===== config.mk =====
export PLATFORM = ihp-sg13g2
export DESIGN_NAME = mutative_dfp_arbiter
export DESIGN_NICKNAME = d
export VERILOG_FILES = /design/src/rtl/mutative_dfp_arbiter_pkg.sv /design/src/rtl/mutative_dfp_arbiter_rr_picker.sv /design/src/rtl/mutative_dfp_arbiter.sv
export SDC_FILE = /design/constraint.sdc
export NUM_CORES = 1
export LEC_CHECK = 0
export ABC_AREA = 1
export CAP_MARGIN = 0
export CORE_AREA = 18 18 560 563
export CTS_BUF_LIST = sg13g2_buf_16
export CTS_CLUSTER_DIAMETER = 200
export DETAILED_ROUTE_END_ITERATION = 16
export DIE_AREA = 0 0 578 581
export DONT_BUFFER_PORTS = 1
export GPL_TIMING_DRIVEN = 0
export PLACE_DENSITY = 0.32
export SYNTH_ARGS = -nofsm -noshare
export SYNTH_HDL_FRONTEND = slang
export SYNTH_HIERARCHICAL = 1
export SYNTH_SLANG_ARGS = --single-unit

===== constraint.sdc =====
create_clock -name clk -period 2.1 [get_ports clk]
set_input_delay 0.315 -clock clk [delete_from_list [all_inputs] [get_ports clk]]
set_output_delay 0.315 -clock clk [all_outputs]
set_load 0.02 [all_outputs]

===== src/rtl/mutative_dfp_arbiter_pkg.sv =====
`default_nettype none
// ---------------------------------------------------------------------------
// Package : mutative_types
// Shared types and constants for the mutative cache memory-port arbiter.
// Rev     : 1.0
// ---------------------------------------------------------------------------
package mutative_types;

  typedef enum logic [0:0] {
    ARB_IDLE = 1'b0,
    ARB_BUSY = 1'b1
  } arb_state_t;

  function automatic int line_offset_bits(input int line_width);
    return $clog2(line_width / 8);
  endfunction

  localparam int LINE_OFFSET_BITS = line_offset_bits(256);

endpackage
`default_nettype wire


===== src/rtl/mutative_dfp_arbiter_rr_picker.sv =====
`default_nettype none
// ---------------------------------------------------------------------------
// Module : rr_picker
// Combinational round-robin encoder; search begins one past the last winner.
// Rev    : 1.0
// ---------------------------------------------------------------------------
module rr_picker #(
  parameter int NUM_PORTS = 2,
  parameter int IDX_W     = (NUM_PORTS > 1) ? $clog2(NUM_PORTS) : 1
) (
  input  logic [NUM_PORTS-1:0] req,
  input  logic [IDX_W-1:0]     last,
  output logic                 valid,
  output logic [IDX_W-1:0]     idx
);

  int w_cand;

  // Walk farthest-to-nearest so the closest requester after last overwrites.
  always_comb begin
    valid  = |req;
    idx    = '0;
    w_cand = 0;
    for (int k = NUM_PORTS; k >= 1; k--) begin
      w_cand = int'(last) + k;
      if (w_cand >= NUM_PORTS) w_cand = w_cand - NUM_PORTS;
      for (int j = 0; j < NUM_PORTS; j++) begin
        if (j == w_cand && req[j]) idx = IDX_W'(j);
      end
    end
  end

endmodule
`default_nettype wire


===== src/rtl/mutative_dfp_arbiter.sv =====
`default_nettype none
// ---------------------------------------------------------------------------
// Module : mutative_dfp_arbiter
// Round-robin share of one line-wide memory port among NUM_PORTS caches.
// Rev    : 1.0
// ---------------------------------------------------------------------------
module mutative_dfp_arbiter
  import mutative_types::*;
#(
  parameter int NUM_PORTS  = 2,
  parameter int ADDR_WIDTH = 32,
  parameter int LINE_WIDTH = 256,
  parameter int CNT_WIDTH  = 32
) (
  input  logic                            clk,
  input  logic                            rst,
  input  logic [NUM_PORTS*ADDR_WIDTH-1:0] req_addr,
  input  logic [NUM_PORTS-1:0]            req_read,
  input  logic [NUM_PORTS-1:0]            req_write,
  input  logic [NUM_PORTS*LINE_WIDTH-1:0] req_wdata,
  output logic [NUM_PORTS*LINE_WIDTH-1:0] req_rdata,
  output logic [NUM_PORTS-1:0]            req_resp,
  output logic [ADDR_WIDTH-1:0]           mem_addr,
  output logic                            mem_read,
  output logic                            mem_write,
  output logic [LINE_WIDTH-1:0]           mem_wdata,
  input  logic [LINE_WIDTH-1:0]           mem_rdata,
  input  logic                            mem_resp,
  output logic [NUM_PORTS*CNT_WIDTH-1:0]  wait_cnt
);

  localparam int C_IDX_W    = (NUM_PORTS > 1) ? $clog2(NUM_PORTS) : 1;
  localparam int C_OFF_BITS = line_offset_bits(LINE_WIDTH);
  localparam logic [ADDR_WIDTH-1:0] C_ADDR_MASK = {ADDR_WIDTH{1'b1}} << C_OFF_BITS;

  arb_state_t             r_state;
  arb_state_t             w_state_nxt;
  logic                   w_launch;
  logic                   w_done;
  logic [NUM_PORTS-1:0]   w_req;
  logic                   w_pick_valid;
  logic [C_IDX_W-1:0]     w_pick_idx;
  logic [C_IDX_W-1:0]     r_grant_idx;
  logic [C_IDX_W-1:0]     r_last_grant;
  logic [ADDR_WIDTH-1:0]  w_sel_addr;
  logic [LINE_WIDTH-1:0]  w_sel_wdata;
  logic                   w_sel_wr;
  logic [ADDR_WIDTH-1:0]  r_mem_addr;
  logic [LINE_WIDTH-1:0]  r_mem_wdata;
  logic                   r_mem_read;
  logic                   r_mem_write;

  assign w_req = req_read | req_write;

  rr_picker #(
    .NUM_PORTS (NUM_PORTS),
    .IDX_W     (C_IDX_W)
  ) u_rr_picker (
    .req   (w_req),
    .last  (r_last_grant),
    .valid (w_pick_valid),
    .idx   (w_pick_idx)
  );

  // A port asserting both read and write is treated as a write.
  always_comb begin
    w_sel_addr  = '0;
    w_sel_wdata = '0;
    w_sel_wr    = 1'b0;
    for (int j = 0; j < NUM_PORTS; j++) begin
      if (w_pick_idx == C_IDX_W'(j)) begin
        w_sel_addr  = req_addr[j*ADDR_WIDTH +: ADDR_WIDTH];
        w_sel_wdata = req_wdata[j*LINE_WIDTH +: LINE_WIDTH];
        w_sel_wr    = req_write[j];
      end
    end
  end

  always_ff @(posedge clk) begin
    if (rst) r_state <= ARB_IDLE;
    else     r_state <= w_state_nxt;
  end

  always_comb begin
    w_state_nxt = r_state;
    w_launch    = 1'b0;
    w_done      = 1'b0;
    case (r_state)
      ARB_IDLE: if (w_pick_valid) begin
        w_launch    = 1'b1;
        w_state_nxt = ARB_BUSY;
      end
      ARB_BUSY: if (mem_resp) begin
        w_done      = 1'b1;
        w_state_nxt = ARB_IDLE;
      end
      default: w_state_nxt = ARB_IDLE;
    endcase
  end

  always_ff @(posedge clk) begin
    if (rst) begin
      r_mem_addr   <= '0;
      r_mem_wdata  <= '0;
      r_mem_read   <= 1'b0;
      r_mem_write  <= 1'b0;
      r_grant_idx  <= '0;
      r_last_grant <= C_IDX_W'(NUM_PORTS - 1);
    end else if (w_launch) begin
      r_mem_addr   <= w_sel_addr & C_ADDR_MASK;
      r_mem_wdata  <= w_sel_wdata;
      r_mem_read   <= ~w_sel_wr;
      r_mem_write  <= w_sel_wr;
      r_grant_idx  <= w_pick_idx;
      r_last_grant <= w_pick_idx;
    end else if (w_done) begin
      r_mem_read   <= 1'b0;
      r_mem_write  <= 1'b0;
    end
  end

  assign mem_addr  = r_mem_addr;
  assign mem_wdata = r_mem_wdata;
  assign mem_read  = r_mem_read;
  assign mem_write = r_mem_write;
  assign req_rdata = {NUM_PORTS{mem_rdata}};

  always_comb begin
    req_resp = '0;
    for (int j = 0; j < NUM_PORTS; j++) begin
      req_resp[j] = w_done && (r_grant_idx == C_IDX_W'(j));
    end
  end

  // The winning cycle and the port's own busy window are not counted as waiting.
  for (genvar gi = 0; gi < NUM_PORTS; gi++) begin : g_wait
    logic                 w_inc;
    logic [CNT_WIDTH-1:0] r_cnt;

    assign w_inc = w_req[gi]
                && !((r_state == ARB_BUSY) && (r_grant_idx == C_IDX_W'(gi)))
                && !(w_launch && (w_pick_idx == C_IDX_W'(gi)));

    always_ff @(posedge clk) begin
      if (rst)                           r_cnt <= '0;
      else if (w_inc && (r_cnt != '1))   r_cnt <= r_cnt + 1'b1;
    end

    assign wait_cnt[gi*CNT_WIDTH +: CNT_WIDTH] = r_cnt;
  end

  a_no_rw_conflict: assert property (@(posedge clk) disable iff (rst) !(|(req_read & req_write)));

endmodule
`default_nettype wire


# Word level (Yosys, flattened, before mapping)
# Cells that the tools add are included.
# totals
mem_bits_rw,0
register_bits,352
inputBits,839
elab_cells,65
romBits,0
n_memories,0
latchBits,0
# op_classes
addsub,6
n_div,0
shifts,0
n_mux,17
multipliers,0
order_cmp,2
eq_ne,4
reduce_logical,22
n_bitwise,5
# op_table
cell,n
two-way mux 256 bit,1
two-way mux 32 bit,3
adder 32 x 1 -> 32 bit (second input constant),2
== test 2 x 32 -> 1 bit (first input constant),2
>= comparator 32 x 3 -> 1 bit (second input constant),2
inequality test 32 bit (second input constant),2
subtractor 32 x 3 -> 32 bit (second input constant),2
logical NOT 32 bit,1
logical AND 1 bit,15
two-way mux 1 bit,12
logical NOT 1 bit,4
NOT 1 bit,4
adder 1 x 2 -> 3 bit (second input constant),1
adder 1 x 1 -> 2 bit (second input constant),1
bitwise OR 2 bit,1
one-hot mux 1 bit (2 select lines),1
nonzero test 2 bit,1
OR reduction 2 bit,1

# Logic depth before layout (Yosys ltp)
# Gate-level depths: netlist of the first run.
# logic_depth
ltp_word,13
ltp_mapped,20
ltp_nobuf,19

# Hierarchy
# Netlist of the first run, hierarchy kept.
# by_module_without_submodules
mod,instances,cells_each,area_per_inst_um2
mutative_dfp_arbiter,1,2254,33102.1
rr_picker,1,3,34.5

# Worst setup path after synthesis of the first run
# No wires, ideal clock.
# synth_path
path_kind,reg2reg
start,reg g_wait[0].r_cnt[0]
end,reg g_wait[0].r_cnt[0]
t_arrival_ns,1.740
path_buffers,2
period_less_slack_ns,1.866
stages_incl_launch_ff,15
slack_ns,0.234
setup_time_ns,0.126
cell_sequence,dfrbpq_1 nand3_1 nor3_2 nand4_1 nor3_2 nand4_1 nor3_2 nand4_1 nor3_2 nand4_1 buf_4 nand2_2 buf_4 nand2_1 a21oi_1
# synth_between
elab_chain_cells,2
elab_cells_between_ends,3
# synth_rtl
item,line_no,text
start: declaration,mutative_dfp_arbiter.sv:138,logic [CNT_WIDTH-1:0] r_cnt;
start signal: assignment,mutative_dfp_arbiter.sv:146,else if (w_inc && (r_cnt != '1)) r_cnt <= r_cnt + 1'b1;
branches (longest 2 deep; another with adder 32 x 1 -> 32 bit),--,
# Parallel ways; which one is timed is not known.
# A chain may end at the register's enable or synchronous reset.

# Final worst setup path of the first run
# layout_path
start,reg g_wait[0].r_cnt[0]
end,reg g_wait[0].r_cnt[11]
# Same word-level chain as after synthesis.

==> results by stage, run 1 <==
Status:
- The run finished, with violations left.
- The checks that failed: fanout limit, setup timing.

Cells and area:
- The library cells used most frequently in the layout, excluding fill and tap cells, are buf_1 (839), tiehi (352), dfrbpq_1 (344).
- The share of post-route cells with drive strength above 1 is 0.0873.
- The most frequent standard cell in the layout excluding fill and tap cells is buf_1.
- The final layout net count is 4020.
- The synthesis-to-finish area growth is 37.6%.
- Measured on the finished design, the core utilization comes to 0.156.

Floorplanning:
- In this run the count of I/O pins placed on the die edge is 1707.
- The floorplan row count is 143.
- The tap cell count is 0.
- The floorplan step set the die width to just under 600 µm.
- The full die area is between 0.3 and 0.4 mm².
- The floorplan core area is 0.293 mm².
- For this configuration, the core starts out at a cell density of 0.113.
- In this run the vertical extent of the chip is 581 µm.

Placement:
- The last weighted congestion value of the routability-driven placer is about 0.97.
- The pre-CTS worst setup slack is -1650 ps.
- Input and output buffers added on the ports amount to 0.
- The detailed placement HPWL is 207000 µm.

Clock network:
- The root buffer cell chosen for the clock tree is buf_16.
- The clock tree from TritonCTS is done.
- The maximum buffer depth of the clock tree is 3.
- The post-CTS clock slew at the launch and capture registers of the worst setup and hold paths is 30 ps.
- The number of sinks driven by the clock tree is about 350.
- The TritonCTS buffer count is 54.
- The H-tree level count is 3.
- Clock latency on the worst-skew pair, taken at its later pin, is between 300 and 400 ps.

Logic synthesis:
- The area of the mapped netlist is 0.0331 mm².
- Synthesis handed over a netlist of 2257 instances.
- The XOR/XNOR share of the synthesized area is 0.00438.
- The Yosys step of the flow raised 4 warnings.
- The post-synthesis compound-gate area fraction was 0.186.
- The post-synthesis sequential area ratio is 0.520.
- For this run, the leading register cell type out of synthesis is dfrbpq_1.
- The multiplexer area fraction after synthesis is 0.
- Of the total synthesized cell area, the portion taken by AND, OR, NAND and NOR gates is 0.130.
- Averaged over all synthesized cells, the footprint is 14.7 µm².
- Counting flops and latches in the post-synthesis netlist gives 352.
- The main combinational cell family by area after synthesis is compound AO/OA/AOI/OAI gates.
- The netlist uses 35 different library cells.

Timing:
- The relative max-transition margin is 0.800.
- The smallest clock period supported by the final layout is computed as 2500 ps.
- Setup repair after global routing could not meet its margin everywhere.
- At the pin with the least slew margin, the transition time is 503 ps.
- The max-fanout violation count is 1.
- Summed over all failing endpoints, the final setup total negative slack is -11720 ps.
- On the final layout, the worst hold slack is 119 ps.
- The setup clock skew after layout is 29.1 ps.
- Setup violations remaining at the end of the flow were counted as 62.
- The number of endpoints with negative hold slack in the final report came to 0.
- The post-route clock period utilization is 1.19.
- The worst setup slack after layout is -397 ps.
- Derived from the worst setup path, the maximum achievable clock frequency is 0.400 GHz.
- The number of max-slew violations in the final report is 0.

Detailed routing:
- The total DRC errors in the routed layout is 0.
- The routed wire length per instance is 72.2 µm.
- The pre-antenna-repair detailed-routing pass consisted of 5 iterations.
- Wires add up to 231000 µm.
- For this block, the initial DRC count from the detailed router was 1655.
- The post-route antenna net violation count is 0.
- In the routed layout, each cell is associated on average with a via count of just over 6.
- The number of vias in the routed layout is between 15000 and 20000.

Worst hold path:
- The worst hold path passes through 2 cells.
- The worst hold path belongs to the class input pin to register.

Global routing:
- For this run, the total global-route usage over all layers was measured as 0.0844.
- The first global-routing pass estimated 279000 µm of wire.
- The via count of the first global-routing pass was 19309.
- The total congestion overflow after global routing is 0.
- The number of antenna violations at the first check in global routing is 29.
- Entering global routing, the biggest net connects 9 pins.

Setup path:
- Data on the critical path is required at its endpoint by 2270 ps.
- The largest fanout of any net on the critical path is 8.
- The type of the worst setup path is register to register.
- STA classifies the critical path startpoint as a register.
- The worst reg2reg path depth is 20.
- For the worst setup path, the data arrival time is 2660 ps.
- The critical path endpoint category is a register.

Power:
- The cell leakage power is ~16000 nW.
- Dividing total power by cell area gives a power density of roughly 430 mW/mm².
- The largest vdd supply drop is 9.91 mV.

Flow run:
- The number of max-cap violations is 0.
-- state kept, by name (all words and copies together), names as in the netlist --
signal and cells:
mem_addr 27, mem_read 1, r_state 1, mem_wdata 256
r_grant_idx 1, mem_write 1, g_wait.r_cnt 64, r_last_grant 1
-- report_power, final --
group	internal [mW]	total [mW]	switching, mW
Clock	3.96	6.32	2.35
Sequential	9.72	10.5	0.816
Combinational	0.908	2.55	1.64
Total	14.6	19.4	4.81
-- final cells by class --
cell class | count | area, µm²
fillers | 21433 | 247000
flip-flops and latches | 352 | 17300
multi-input cells | 1171 | 11100
repair buffers | 514 | 6690
plain buffers | 662 | 4960
tie cells | 357 | 2590
clock buffers | 57 | 2590
inverters | 69 | 392
diodes | 7 | 38.1
clock inverters | 3 | 29.0
-- logic make-up (layout without fill, tap and decap cells) --
group / count (synthesis) / after routing
buffers and inverters: 732 / 1305
flip-flops: 352 / 352
AND/OR/NAND/NOR: 541 / 541
XOR/XNOR: 10 / 10
other: 2 / 364
AO/OA/AOI/OAI: 620 / 620
-- Yosys cell counts, types with 4 or more instances --
master | instances | area [µm²]
nand2_1 | 351 | 2550
nand4_1 | 8 | 87.1
nor2_1 | 58 | 421
nor3_1 | 37 | 336
nor3_2 | 9 | 147
inv_1 | 66 | 359
xnor2_1 | 8 | 116
dfrbpq_1 | 352 | 17200
a21oi_1 | 325 | 2950
nor2b_1 | 19 | 172
a22oi_1 | 284 | 3080
nand3_1 | 31 | 281
nand2_2 | 8 | 87.1
buf_4 | 4 | 58.1
nand2b_1 | 5 | 45.4
buf_1 | 655 | 4750
o21ai_1 | 7 | 63.5
-- stage by stage --
| stage | area [µm²] | cells | total power [mW] |
|---|---|---|---|
| final | 45600 | 3192 | 19.4 |
| after global routing | 45600 | 3190 | 20.1 |
| after CTS | 42700 | 3027 | 19.3 |
| after detailed placement | 36800 | 2754 | 12.7 |
| after global placement | 35700 | 2612 | 12.6 |
| after floorplan | 35700 | 2612 | 11.5 |
-- final timing paths --
| check | startpoint | to | slack (ps) |
|---|---|---|---|
| hold / removal | req_wdata[29] | mem_wdata[29]$_SDFFE_PP0P_ | 120 |
| setup / recovery | g_wait[0].r_cnt[0]$_SDFFE_PP0P_ | g_wait[0].r_cnt[11]$_SDFFE_PP0P_ | -400 |
| setup reg to reg | g_wait[0].r_cnt[0]$_SDFFE_PP0P_ | g_wait[0].r_cnt[11]$_SDFFE_PP0P_ | -400 |
| hold reg to reg | g_wait[0].r_cnt[3]$_SDFFE_PP0P_ | g_wait[0].r_cnt[3]$_SDFFE_PP0P_ | 340 |
-- repair_timing --
item | CTS | global route
endpoints found under the hold margin | 85 | 139
pin swaps | 47 | 41
setup buffers | 128 | 13
hold buffers | 94 | 159
resized for setup | 169 | 64
endpoints found under the setup margin | 328 | 174
-- worst max-delay path, stage by stage, from the launching register on --
cell and delay (ps):
dfrbpq_2 280, nand3_1 160, nor3_2 160, nand4_1 140, buf_1 110, nor3_2 80
nand4_1 100, buf_2 120, nor3_2 100, buf_1 100, nand4_1 110, buf_2 120
nor3_2 120, nand4_1 130, buf_4 140, buf_8 80, nand2_2 40, buf_8 80
buf_16 80, nand2_2 40, a21oi_1 70
-- layer usage --
| layer | wire length, µm | global-route usage | up-vias |
|---|---|---|---|
| Metal5 | 506 | 0.000966 | - |
| Metal4 | 15200 | 0.0181 | 76 |
| Metal3 | 99800 | 0.132 | 839 |
| Metal2 | 115000 | 0.195 | 9947 |
| Metal1 | - | - | 9031 |
(Power assumes the default switching activity.)
==> inputs of run 2 (changes only) <==
==> constraint.sdc (replaced) <==
create_clock -name clk -period 2.45 [get_ports clk]
set_input_delay 0.3675 -clock clk [delete_from_list [all_inputs] [get_ports clk]]
set_output_delay 0.3675 -clock clk [all_outputs]
set_load 0.02 [all_outputs]
==> run 2 against run 1 <==
The flow still finishes with violations (fanout limit, setup timing). Critical endpoint is now g_wait[0].r_cnt[8]$_SDFFE_PP0P_. Largest power group unchanged. Clock power fell by 14%. Highest routed layer unchanged. Cell count fell by 6.5%. Via count fell by 5.2%.
==> results by stage, run 2 (synthesized netlist as in run 1, its figures left out) <==
Status:
- The run finished, with violations left.
- The checks that failed: fanout limit, setup timing.

Cells and area:
- From synthesis to final layout, the design area changed by 27.7%.
- The final layout net count is around 3800.
- In the final layout, the share of cells above drive strength 1 is 0.0799.
- The top cell types in the final layout, fill and taps aside, are buf_1 (825), tiehi (352), dfrbpq_1 (344).
- The most frequent standard cell in the layout excluding fill and tap cells is buf_1.
- After routing the design area is 0.0423 mm².
- The flip-flop count of the largest register, all copies and words added is between 200 and 300.

Setup path:
- The kind of start point of the critical path is a register.
- The setup path with the least slack is of type register to register.
- The cell with the most instances on the worst path is buf_1.
- The arrival time at the worst endpoint is 2650 ps.
- Of all nets on the critical path, the largest fanout is 6.
- The delay of the slowest cell on the worst path is approximately 270 ps.
- STA classifies the critical path endpoint as a register.
- Among all stages on the critical path, the largest delay is contributed by dfrbpq_2.
- The worst reg2reg path depth is 26.
- The endpoint required time on the critical path is 2620 ps.

Detailed routing:
- In the routed layout, each cell is associated on average with a via count of 6.31.
- Wires add up to between 200000 and 250000 µm.
- The total DRC errors in the routed layout is 0.
- The detail route stage leaves a number of antenna-violating nets equal to 0.
- For this run, the detailed router's first-pass iteration total came to 5.
- The detailed router placed 18853 vias in this run.
- The routed wire length per instance is 76.7 µm.
- The detailed router's first-iteration violation count is 1516.

Timing:
- In this run the tightest slew margin relative to its limit is 0.767.
- For the final database, setup skew stands at 26.0 ps.
- For this run, the top clock speed supported by timing is 0.404 GHz.
- The total of endpoints with negative setup slack in the final report is 1.
- Setup repair after global routing could not meet its margin everywhere.
- The slew at the pin closest to its max-slew limit is 585 ps.
- After layout, the minimum clock period comes to 2480 ps.
- The number of max-slew violations in the final report came to 0.
- The max-fanout violation count is 1.
- The number of endpoints with negative hold slack in the final report is 0.
- After layout, the worst setup slack is -26.9 ps.
- The post-route clock period utilization is 1.01.

Floorplanning:
- In this run the horizontal extent of the chip is between 500 and 600 µm.
- The floorplan row count is 143.
- The die height is between 500 and 600 µm.
- The floorplan core area is 0.293 mm².
- The I/O pin count is 1707.
- The die covers 0.336 mm².
- The initial utilization of the core area, before any placement, comes to 0.113.
- The tap cell count is 0.

Power:
- For this design the static power due to leakage is 15800 nW.
- The largest vdd supply drop is about 8.5 mV.
- Dividing total power by cell area gives a power density of between 300 and 400 mW/mm².

Placement:
- The placed instances occupy a cell area of approximately 0.037 mm².
- Timing analysis after detailed placement gives a worst setup slack of -1360 ps.
- The number of port buffers is 0.
- The detailed placement HPWL is 207000 µm.
- Routability-driven placement finished with a final weighted congestion of slightly below 1.

Global routing:
- The pin count of the biggest net entering global routing is 9.
- The via count of the first global-routing pass is approximately 19000.
- In the global route stage, overall resource usage came out at 0.0837.
- The first global-routing pass estimated 275000 µm of wire.
- The total congestion overflow after global routing is 0.
- The number of antenna violations at the first check in global routing is 30.

Clock network:
- The number of clock buffers added by TritonCTS is 54.
- The H-tree generated during clock tree synthesis spans 3 levels.
- TritonCTS built the clock tree.
- The clock latency on the worst-skew pair is 330 ps.
- The maximum buffer depth of the clock tree is 3.
- The tree is rooted in a buf_16.
- The number of sinks driven by the clock tree is 352.
- The post-CTS clock slew at the launch and capture registers of the worst setup and hold paths is 30 ps.

Worst hold path:
- The hold-critical path depth is 2.
- The worst min-delay path class is input pin to register.

Flow run:
- Max-cap violations in this run came to 0.
-- run 2: timing repair --
action                                  in CTS  in global routing
endpoints found under the setup margin     300                114
gates resized for setup                     41                135
pin swaps                                    3                 40
gates cloned                                 0                  0
hold buffers                                 0                 81
setup buffers                               37                 51
endpoints found under the hold margin        0                 76
-- run 2: metrics by stage --
stage | std cells | hold WS [ps] | util | power [mW] | setup TNS, ps
detailed placement | 2754 | 350 | 0.126 | 10.9 | -216940
global route | 2983 | 0.596 | 0.145 | 17.0 | -6860
floorplan | 2612 | 308 | - | 9.85 | 0
finish | 2986 | 161 | 0.145 | 16.4 | -26.9
CTS | 2851 | 7.96 | 0.136 | 16.4 | 0
global placement | 2612 | 345 | 0.122 | 10.8 | -84150
-- run 2: final timing paths --
| path | startpoint | endpoint | slack, ps |
|---|---|---|---|
| worst max-delay path | g_wait[0].r_cnt[0]$_SDFFE_PP0P_ | g_wait[0].r_cnt[8]$_SDFFE_PP0P_ | -30 |
| worst min-delay path | req_wdata[30] | mem_wdata[30]$_SDFFE_PP0P_ | 160 |
| worst max register to register | g_wait[0].r_cnt[0]$_SDFFE_PP0P_ | g_wait[0].r_cnt[8]$_SDFFE_PP0P_ | -30 |
| worst min register to register | g_wait[0].r_cnt[3]$_SDFFE_PP0P_ | g_wait[0].r_cnt[3]$_SDFFE_PP0P_ | 340 |
-- run 2: cell type report --
cell class | instances | area [µm²]
Fill cell | 21635 | 250000
Sequential cell | 352 | 17300
Multi-Input combinational cell | 1171 | 11000
Buffer | 663 | 4960
Timing Repair Buffer | 305 | 3470
Tie cell | 357 | 2590
Clock buffer | 57 | 2590
Inverter | 69 | 397
Antenna cell | 9 | 49.0
Clock inverter | 3 | 29.0
-- run 2: metal layers --
metal / track usage / vias up / wire length (µm)
Metal1: - / 8631 / -
Metal2: 0.193 / 9463 / 115000
Metal3: 0.131 / 685 / 99000
Metal4: 0.0178 / 74 / 13800
Metal5: 0.000976 / - / 919
-- run 2: critical path: cells and delay by family (launching register included) --
family / cells / cell delay (ps)
buffers and inverters: 20 / 1360
AOI/OAI and AO/OA: 1 / 70
xor gates and xnor gates: 1 / 80
DFF: 1 / 270
and+or+nand+nor: 4 / 550
-- run 2: power by group --
group / switching, mW / internal (mW) / total [mW]
registers: 0.699 / 8.33 / 9.03
logic: 1.35 / 0.613 / 1.96
clock network: 2.02 / 3.39 / 5.43
==> inputs of run 3 (changes only) <==
--- a/config.mk
+++ b/config.mk
@@ -14,6 +14,7 @@
 export DIE_AREA = 0 0 578 581
 export DONT_BUFFER_PORTS = 1
 export GPL_TIMING_DRIVEN = 0
+export MAX_ROUTING_LAYER = Metal4
 export PLACE_DENSITY = 0.32
 export SYNTH_ARGS = -nofsm -noshare
 export SYNTH_HDL_FRONTEND = slang
==> run 3 against run 2 <==
The run ends with fanout limit unresolved. Register-to-register slack better by 70 ps. Clock power increased by 1%. Count of clock-buffer cells in the layout up 1. Sequential power hardly changed. Sequential share of layout area is 1.6 points higher. Worst hold slack gained 6.0 ps. Via count shrank 0.95%. Critical path type unchanged. Critical endpoint is now g_wait[0].r_cnt[17]$_SDFFE_PP0P_.
==> results by stage, run 3 (synthesized netlist as in run 1, its figures left out) <==
Detailed routing:
- The routed design uses 8180 µm of Metal4 wire.
- The first detailed-routing pass ran for 5 iterations.
- The first routing iteration left about 1400 violations.
- In the detailed route, the total length drawn on Metal3 is 101000 µm.
- The wire length the detailed router placed on Metal2 is between 100000 and 150000 µm.
- Dividing the detail-routed wire length by the instance count gives 79.2 µm.
- The number of vias in the routed layout is 18674.
- The total DRC errors in the routed layout is 0.
- Once detail routing completed, the nets flagged for antenna violations numbered 0.
- The via density per instance is 6.44.
- Summed over all layers, the routed wires come to 230000 µm.

Worst hold path:
- The worst min-delay path endpoint is mem_wdata[99]$_SDFFE_PP0P_.
- The start point of the worst hold path is req_wdata[99].
- Counting instances, the worst hold path has a depth of 2.
- The tightest min-delay check is of the input pin to register type.

Setup path:
- Along the worst path, the maximum fanout reaches 8.
- The capture point of the worst reg-to-reg path is g_wait[0].r_cnt[17]$_SDFFE_PP0P_.
- In this run the critical register-to-register path is launched from g_wait[0].r_cnt[1]$_SDFFE_PP0P_.
- The critical path is of the register to register type.
- For flop-to-flop paths, the worst setup slack is 40 ps.
- Traced cell by cell, the critical path runs through nand3_1 > nor3_2 > nand4_1 > buf_2 > nor3_2 > nand4_1 > buf_2 > nor3_2 > nand4_1 > buf_2 > nor3_2 > nand4_1 > buf_4 > buf_8 > buf_16 > buf_16 > nand3b_1 > nand2_1 > nor2_1.
- STA classifies the critical path endpoint as a register.
- The critical path contains buffers and inverters numbering 7 combined.
- The worst setup path is launched from a register.
- At the worst endpoint, the required time is 2630 ps.
- The delay of the slowest cell on the worst path is 260 ps.
- The worst reg2reg path depth is 19.
- The arrival time at the worst endpoint is between 2000 and 3000 ps.
- In this design, the largest share of critical-path delay is due to simple AND/OR/NAND/NOR gates.
- On the critical path, the stage with the largest delay is an instance of dfrbpq_2.

Clock network:
- CTS placed an instance of buf_16 at the clock tree root.
- The number of clock buffers added by TritonCTS is 55.
- TritonCTS built the clock tree.
- The maximum buffer depth of the clock tree is 3.
- Clock tree synthesis found a total of 352 sinks.
- The post-CTS clock slew at the launch and capture registers of the worst setup and hold paths is roughly 30 ps.
- The H-tree level count is 3.
- The clock latency on the worst-skew pair is 320 ps.

Floorplanning:
- The floorplan has 143 rows.
- The tap cell count is 0.
- The region available for standard cell placement spans slightly below 0.3 mm².
- The effective utilization at floorplan is 0.113.
- The die height is 581 µm.
- The floorplan step defined a die boundary enclosing roughly 0.34 mm².
- The I/O pin count is 1707.
- The width of the die is around 580 µm.

Cells and area:
- The synthesis-to-finish area growth is 23.0%.
- For this run, the number of standard cells in the final layout without fillers is between 2000 and 3000.
- In the final layout, flip-flops and latches occupy 0.0173 mm².
- The register with the most flip-flops in the layout has between 200 and 300 of them.
- The final layout contains 3716 nets.
- Summing all multi-input logic gate instances after layout gives 0.0110 mm².
- Of the cells placed in the final design, the portion with a size suffix greater than 1 is 0.0795.
- Leaving out fill and tap cells, the most frequent cells in the layout are buf_1 (814), tiehi (352), dfrbpq_1 (342).
- The most frequent standard cell in the layout excluding fill and tap cells is buf_1.
- After routing the design area is 0.0408 mm².
- The total of fill cells in the finished design is 21660.

Placement:
- Buffers placed on the I/O ports in this run total 0.
- The cell area after placement is 0.0368 mm².
- In this run, placement finished with an instance count of 2754.
- At the end of routability-driven placement, the weighted congestion stood at 1.27.
- The detailed placement HPWL is 206000 µm.

Timing:
- The max-fanout violation count is 2.
- The post-route clock period utilization is 0.982.
- Setup violations remaining at the end of the flow were counted as 0.
- The relative max-transition margin is 0.769.
- The setup clock skew after layout is between 20 and 25 ps.
- Counting I/O delays and the setup requirement, the final critical path takes 2410 ps.
- The maximum frequency from static timing analysis is about 0.42 GHz.
- The slew at the pin closest to its max-slew limit is 578 ps.
- The number of endpoints with negative hold slack in the final report was 0.
- The number of max-slew violations in the final report was 0.
- Setup repair after global routing could not meet its margin everywhere.

Status:
- The run finished, with violations left.
- The final reports fail on fanout limit.

Global routing:
- The first global-routing pass estimated roughly 280000 µm of wire.
- The pin count of the biggest net entering global routing is 9.
- The number of antenna violations at the first check in global routing is 30.
- The via count of the first global-routing pass is 18641.
- In the global route stage, overall resource usage came out at 0.116.
- The total congestion overflow after global routing is 0.

Power:
- The total power per unit cell area is ~400 mW/mm².
- In this run the power spent charging and discharging nets is about 4 mW.
- The cell leakage power is 15800 nW.
- Of the total power, the clock network draws 0.336.
- VDD sags by at most 8.31 mV.
- The relative contribution of sequential cells to total power is 0.552.
- The fraction of power spent switching nets is 0.247.
- Of the total power, combinational logic draws 0.112.
- The internal power component is 12.3 mW.

Flow run:
- The number of max-cap violations is 0.
[run 3: metal layers]
metal | share of wire | up-vias | track usage
Metal1 | - | 8442 | -
Metal2 | 0.52 | 9618 | 0.203
Metal5 | 0 | - | -
Metal3 | 0.44 | 614 | 0.134
Metal4 | 0.036 | 0 | 0.00729
[run 3: worst max-delay path by stage]
stage / cells after the start / to / slack [ps] / startpoint
global placement: 12 / mem_addr[11]$_SDFFE_PP0P_ / -880 / req_read[0]
finish: 19 / g_wait[0].r_cnt[17]$_SDFFE_PP0P_ / 40 / g_wait[0].r_cnt[1]$_SDFFE_PP0P_
detailed placement: 15 / mem_wdata[57]$_SDFFE_PP0P_ / -1330 / req_read[0]
floorplan: 14 / g_wait[0].r_cnt[0]$_SDFFE_PP0P_ / 580 / g_wait[0].r_cnt[0]$_SDFFE_PP0P_
CTS: 14 / g_wait[0].r_cnt[27]$_SDFFE_PP0P_ / 2 / g_wait[0].r_cnt[3]$_SDFFE_PP0P_
global route: 20 / g_wait[1].r_cnt[21]$_SDFFE_PP0P_ / -140 / g_wait[1].r_cnt[0]$_SDFFE_PP0P_
[run 3: cell type report]
class                      instances  area share
sequential                       352       0.423
multi-input combinational       1171       0.269
buffer                           661       0.120
clock buffer                      58      0.0645
tie                              357      0.0635
timing repair buffer             210      0.0467
inverter                          69     0.00957
antenna                           18     0.00240
clock inverter                     4    0.000934
[run 3: metrics by stage]
| step | worst slack (ps) | util | hold slack (ps) | setup TNS, ps | total power, mW |
|---|---|---|---|---|---|
| 6_report | 43.3 | 0.139 | 167 | 0 | 16.4 |
| 5_1_grt | -142 | 0.139 | 40.7 | -3430 | 17.0 |
| 4_1_cts | 1.86 | 0.135 | 26.8 | 0 | 16.5 |
| 3_5_place_dp | -1330 | 0.126 | 336 | -221700 | 10.9 |
| 3_3_place_gp | -877 | 0.122 | 342 | -89610 | 10.8 |
| 2_1_floorplan | 584 | - | 308 | 0 | 9.85 |
[run 3: power by group through the flow]
stage                     Combinational (mW)  Sequential, mW  Clock [mW]
after floorplan                         1.10            8.75           0
after global placement                  1.64            9.15           0
after detailed placement                1.78            9.14           0
after CTS                               1.79            9.08        5.59
after global routing                    2.03            9.11        5.84
final                                   1.83            9.04        5.49
[run 3: timing repair]
action / 4_1_cts / 5_1_grt
resized for setup: 39 / 116
pin swaps: 1 / 41
hold buffers: 0 / 0
hold endpoints to repair: 0 / 0
setup buffers: 12 / 63
setup endpoints to repair: 301 / 149
